$ cat src/rtl/alu_cmd_sequencer_pkg.sv
// Shared definitions for the ALU command sequencer: ALU widths, opcodes and FSM states.
package alu_cmd_sequencer_pkg;

    localparam int DATA_W = 4;
    localparam int RES_W  = 5;
    localparam int OP_W   = 2;

    localparam logic [OP_W-1:0] ALU_OP_ADD = 2'b00;
    localparam logic [OP_W-1:0] ALU_OP_SUB = 2'b01;

    typedef enum logic [1:0] {
        IDLE,
        SETTLE,
        RESP
    } state_t;

endpackage

$ cat src/rtl/alu_cmd_sequencer.sv
// Clocked, back-pressurable front end for the combinational 4-bit ALU: registers a command,
// waits a settle interval, captures the ALU result and offers it downstream.
module alu_cmd_sequencer
    import alu_cmd_sequencer_pkg::*;
#(
    parameter int SETTLE_CYCLES = 1,
    parameter int CNT_W         = 8
) (
    input  logic              clk,
    input  logic              rst,
    input  logic              cmd_valid,
    output logic              cmd_ready,
    input  logic [DATA_W-1:0] cmd_a,
    input  logic [DATA_W-1:0] cmd_b,
    input  logic [OP_W-1:0]   cmd_op,
    output logic [DATA_W-1:0] alu_a,
    output logic [DATA_W-1:0] alu_b,
    output logic [OP_W-1:0]   alu_op,
    input  logic [RES_W-1:0]  alu_result,
    output logic              rsp_valid,
    input  logic              rsp_ready,
    output logic [RES_W-1:0]  rsp_result,
    output logic [OP_W-1:0]   rsp_op,
    output logic              busy,
    output logic [CNT_W-1:0]  cmd_count
);

    // A settle interval of 0 behaves like 1: the result is always sampled at least one edge
    // after the operands are registered.
    localparam int SETTLE_EFF = (SETTLE_CYCLES < 1) ? 1 : SETTLE_CYCLES;
    localparam int SCNT_W     = ($clog2(SETTLE_EFF) > 0) ? $clog2(SETTLE_EFF) : 1;
    localparam logic [SCNT_W-1:0] SETTLE_LOAD = SCNT_W'(SETTLE_EFF - 1);

    state_t            state;
    state_t            state_next;
    logic [SCNT_W-1:0] settle_cnt;
    logic              accept;
    logic              settle_done;
    logic              rsp_done;

    assign cmd_ready   = (state == IDLE);
    assign busy        = ~cmd_ready;
    assign accept      = cmd_valid && cmd_ready;
    assign settle_done = (state == SETTLE) && (settle_cnt == '0);
    assign rsp_done    = rsp_valid && rsp_ready;

    always_ff @(posedge clk) begin
        if (rst) begin
            state <= IDLE;
        end else begin
            state <= state_next;
        end
    end

    always_comb begin
        state_next = state;
        case (state)
            IDLE:    if (accept)      state_next = SETTLE;
            SETTLE:  if (settle_done) state_next = RESP;
            RESP:    if (rsp_done)    state_next = IDLE;
            default:                  state_next = IDLE;
        endcase
    end

    // Operands stay on the ALU lines after completion; only a new command replaces them.
    always_ff @(posedge clk) begin
        if (rst) begin
            alu_a      <= '0;
            alu_b      <= '0;
            alu_op     <= '0;
            rsp_op     <= '0;
            settle_cnt <= '0;
        end else if (accept) begin
            alu_a      <= cmd_a;
            alu_b      <= cmd_b;
            alu_op     <= cmd_op;
            rsp_op     <= cmd_op;
            settle_cnt <= SETTLE_LOAD;
        end else if ((state == SETTLE) && (settle_cnt != '0)) begin
            settle_cnt <= settle_cnt - SCNT_W'(1);
        end
    end

    always_ff @(posedge clk) begin
        if (rst) begin
            rsp_valid  <= 1'b0;
            rsp_result <= '0;
            cmd_count  <= '0;
        end else if (settle_done) begin
            rsp_valid  <= 1'b1;
            rsp_result <= alu_result;
        end else if (rsp_done) begin
            rsp_valid  <= 1'b0;
            cmd_count  <= cmd_count + CNT_W'(1);
        end
    end

endmodule

$ cat config.mk
export PLATFORM = ihp-sg13g2
export DESIGN_NAME = alu_cmd_sequencer
export DESIGN_NICKNAME = d
export VERILOG_FILES = /design/src/rtl/alu_cmd_sequencer_pkg.sv /design/src/rtl/alu_cmd_sequencer.sv
export SDC_FILE = /design/constraint.sdc
export NUM_CORES = 1
export LEC_CHECK = 0
export BUFFER_PORTS_ARGS = -buffer_cell sg13g2_buf_2
export CAP_MARGIN = 20
export CORE_MARGIN = 22
export CORE_UTILIZATION = 50
export DETAILED_ROUTE_END_ITERATION = 7
export PLACE_DENSITY_LB_ADDON = 0.05
export SETUP_SLACK_MARGIN = 0.15
export SLEW_MARGIN = 30
export SYNTH_ARGS = -nofsm -noshare
export SYNTH_HDL_FRONTEND = slang
export SYNTH_SLANG_ARGS = --single-unit
$ cat constraint.sdc
create_clock -name clk -period 1.3 [get_ports clk]
set_input_delay 0.195 -clock clk [delete_from_list [all_inputs] [get_ports clk]]
set_output_delay 0.195 -clock clk [all_outputs]
set_load 0.05 [all_outputs]
==> summary.json <==
{
  "clock_tree": {
    "insertion_delay_ns": 0.22,
    "cts-buffers-inserted": 5,
    "cts_max_path_buffers": 2,
    "cts.sink_count": 27,
    "tritoncts_clock_tree": "done",
    "cts_root_buf": "sg13g2_buf_2",
    "postCtsHoldBufs": 0,
    "cts_max_level": 2,
    "worst_setup_hold_path_clk_slew_ns": 0.08
  },
  "timing": {
    "final_count_of_pins_violating_max_slew": 0,
    "drv_fanout": 0,
    "finalCritPeriodShare_pct": 77.3,
    "worst_pin_slew_ns": 0.249,
    "max-slew-margin-rel_pct": 90.1,
    "timing_hold_violations_final": 0,
    "setup_viol": 0,
    "finalCriticalPeriod_ns": 1.00,
    "clock_skew_ns": 0.0105,
    "post-route-worst-setup-slack_ns": 0.296,
    "maxClockFrequency_mhz": 996,
    "unrepaired_setup_endpoints_after_global_routing": "no",
    "fin_setup_tns_ns": 0,
    "holdWs_ns": 0.138
  },
  "route": {
    "firstDrtPassIters": 4,
    "routedWlPerCell_um": 21.0,
    "detail_route.vias_per_cell": 4.99,
    "routed_wire_length_mm": 4.49,
    "vias": 1068,
    "metal4_wirelength_um": 44,
    "drt_drc_violations_left": 0,
    "drt_first_iter_violations": 58,
    "final_antenna_net_count": 0,
    "total_routed_wire_length_on_the_metal2_layer_mm": 2.65,
    "metal3_wirelength_mm": 1.79
  },
  "outcome": {
    "outcome": "completed"
  },
  "place": {
    "place.detailed.hpwl_mm": 3.70,
    "post_dp_cell_area_um2": 2840,
    "place.gp.congestion": 0.534,
    "post-place-ws_ns": 0.185,
    "port_buffers": 46
  },
  "grt": {
    "grt_pass1_wl_mm": 6.75,
    "leftover_overflow_at_the_end_of_global_routing": 0,
    "antenna_found_initial": 0,
    "grt_pass1_vias": 1041,
    "grt_max_degree": 9,
    "groute.usage.overall_pct": 5.10
  },
  "power_and_ir_drop": {
    "total_leakage_power_nw": 97.6,
    "irDropWorstVdd_mv": 4.22,
    "cell_internal_pwr_mw": 1.29,
    "netSwitchingFraction_pct": 19.9,
    "seq_power_share_pct": 72.5,
    "power_per_cell_area_nw_per_um2": 553,
    "comb_power_share_pct": 11.9,
    "clock_power_share_pct": 15.5,
    "reported_net_switching_power_mw": 0.320,
    "total_power_mw": 1.61
  },
  "worst_hold_path": {
    "hold-path-cell-count": 3,
    "worst_hold_check_path_type": "in -> reg"
  },
  "logic_synthesis": {
    "post_synthesis_instance_area_um2": 2250,
    "synth-warning-count": 1,
    "post-synth-top-area-cell": "sg13g2_dfrbpq_1",
    "synth_cells": 134,
    "yosys_register_bits": 27,
    "synthDistinctLibCells": 21,
    "netlist_top_cells_area": "sg13g2_dfrbpq_1 59%, sg13g2_nand2_1 11%, sg13g2_a21oi_1 9.7%, sg13g2_nor2_1 2.6%, sg13g2_o21ai_1 2.0%",
    "synth_top_area_share_pct": 58.8,
    "yosysSeqAreaShare_pct": 58.8,
    "postSynthAreaPerCell_um2": 16.8
  },
  "critical_path": {
    "timing.critical_path.from_type": "flip-flop",
    "number_of_cell_instances_on_the_worst_register_to_register_path": 5,
    "critical_path_class": "reg -> reg",
    "worstPathRequired_ns": 1.41,
    "largest_fanout_of_any_net_on_the_critical_path": 4,
    "arrival_ns": 1.12,
    "end_kind": "flip-flop"
  },
  "die": {
    "core_region_area_um2": 4290,
    "die_area_um2": 12300,
    "well_tap_count": 0,
    "floorplan.initialDensity_pct": 52.5,
    "i_o_pin_total": 47,
    "chipWidth_um": 111,
    "floorplan.die.height_um": 111,
    "fp-row-count": 17
  },
  "cells_and_area": {
    "layout.cell_area.non_filler_um2": 2910,
    "drive_above_1_share_pct": 25.7,
    "syn2layout_area_growth_pct": 29.4,
    "layout.nets": 234,
    "antenna-diode-count": 0
  },
  "flow_run": {
    "maxCapViolCount": 0
  }
}
[power by group through the flow]
stage	Sequential (mW)	Combinational, mW	Clock, mW
finish	1.17	0.192	0.250
global route	1.17	0.207	0.277
CTS	1.17	0.193	0.255
detailed placement	1.19	0.192	0
global placement	1.19	0.189	0
floorplan	1.24	0.0789	0
[flip-flops by register name, summed over array words and instances, names as in the netlist]
signal      count
alu_b           4
rsp_op          2
rsp_valid       1
rsp_result      5
state           2
alu_a           4
settle_cnt      1
cmd_count       8
[worst max-delay path, cell delays in order, from the launching register on]
cell             delay (ns)
sg13g2_dfrbpq_1        0.23
sg13g2_and4_1          0.18
sg13g2_o21ai_1         0.09
sg13g2_buf_2           0.12
sg13g2_nor3_2          0.10
sg13g2_mux2_1          0.18
[cell usage after synthesis]
cell type and instances:
sg13g2_a21oi_1 24, sg13g2_and2_1 1, sg13g2_and4_1 1, sg13g2_buf_1 5, sg13g2_buf_4 2, sg13g2_dfrbpq_1 27
sg13g2_inv_1 7, sg13g2_mux2_1 2, sg13g2_nand2_1 34, sg13g2_nand2_2 1, sg13g2_nand2b_1 2, sg13g2_nand3_1 1
sg13g2_nand4_1 2, sg13g2_nor2_1 8, sg13g2_nor2b_1 2, sg13g2_nor3_1 3, sg13g2_nor3_2 1, sg13g2_o21ai_1 5
sg13g2_or3_1 3, sg13g2_tiehi 1, sg13g2_xnor2_1 2
[kinds of logic (layout without fill, tap and decap cells)]
| group | Yosys count | after routing | share of synthesized area [%] |
|---|---|---|---|
| compound gates | 29 | 29 | 11.7 |
| xor+xnor | 2 | 2 | 1.29 |
| buf+inv | 14 | 68 | 4.60 |
| flops | 27 | 27 | 58.8 |
| mux | 2 | 2 | 1.61 |
| other cells | 1 | 27 | 0.323 |
| simple gates | 59 | 59 | 21.7 |
[placed cells by master, fill, tap and decap left out, drive strengths merged]
| cell | instances |
|---|---|
| nand4 | 2 |
| tiehi | 27 |
| inv | 8 |
| mux2 | 2 |
| nand3 | 1 |
| nor2b | 2 |
| buf | 60 |
| and2 | 1 |
| nand2b | 2 |
| nand2 | 35 |
| o21ai | 5 |
| or3 | 3 |
| dfrbpq | 27 |
| a21oi | 24 |
| and4 | 1 |
| xnor2 | 2 |
| nor2 | 8 |
| nor3 | 4 |
[through the flow]
stage                     utilization [%]  cells
final                                67.9    214
after detailed placement             66.4    206
after CTS                            67.5    212
after global routing                 67.9    214
after floorplan                         -    160
after global placement               66.4    206
[routing by layer]
metal	up-vias	track usage, %	share of wire, %
Metal2	465	14.2	59
Metal3	9	7.11	40
Metal5	-	0	0
Metal1	594	-	-
Metal4	0	0	0.98
[final cells by class]
class	instances	area [µm²]
inverter	7	38.1
sequential	27	1320
tie	27	196
clock inverter	1	5.44
multi-input combinational	92	820
timing repair buffer	55	484
fill	228	1380
clock buffer	5	45.4
[path summary, 6_finish.rpt]
check,from,end,slack (ns)
max,cmd_count[1],cmd_count[7],0.30
min reg2reg,rsp_result[4],rsp_result[4],0.31
max reg2reg,cmd_count[1],cmd_count[7],0.30
min,alu_result[4],rsp_result[4],0.14
[what timing repair did]
action,CTS,global route
setup endpoints to repair,0,3
resized for setup,0,0
setup buffers,0,2
No activity file was read; power rests on OpenSTA's default activity.
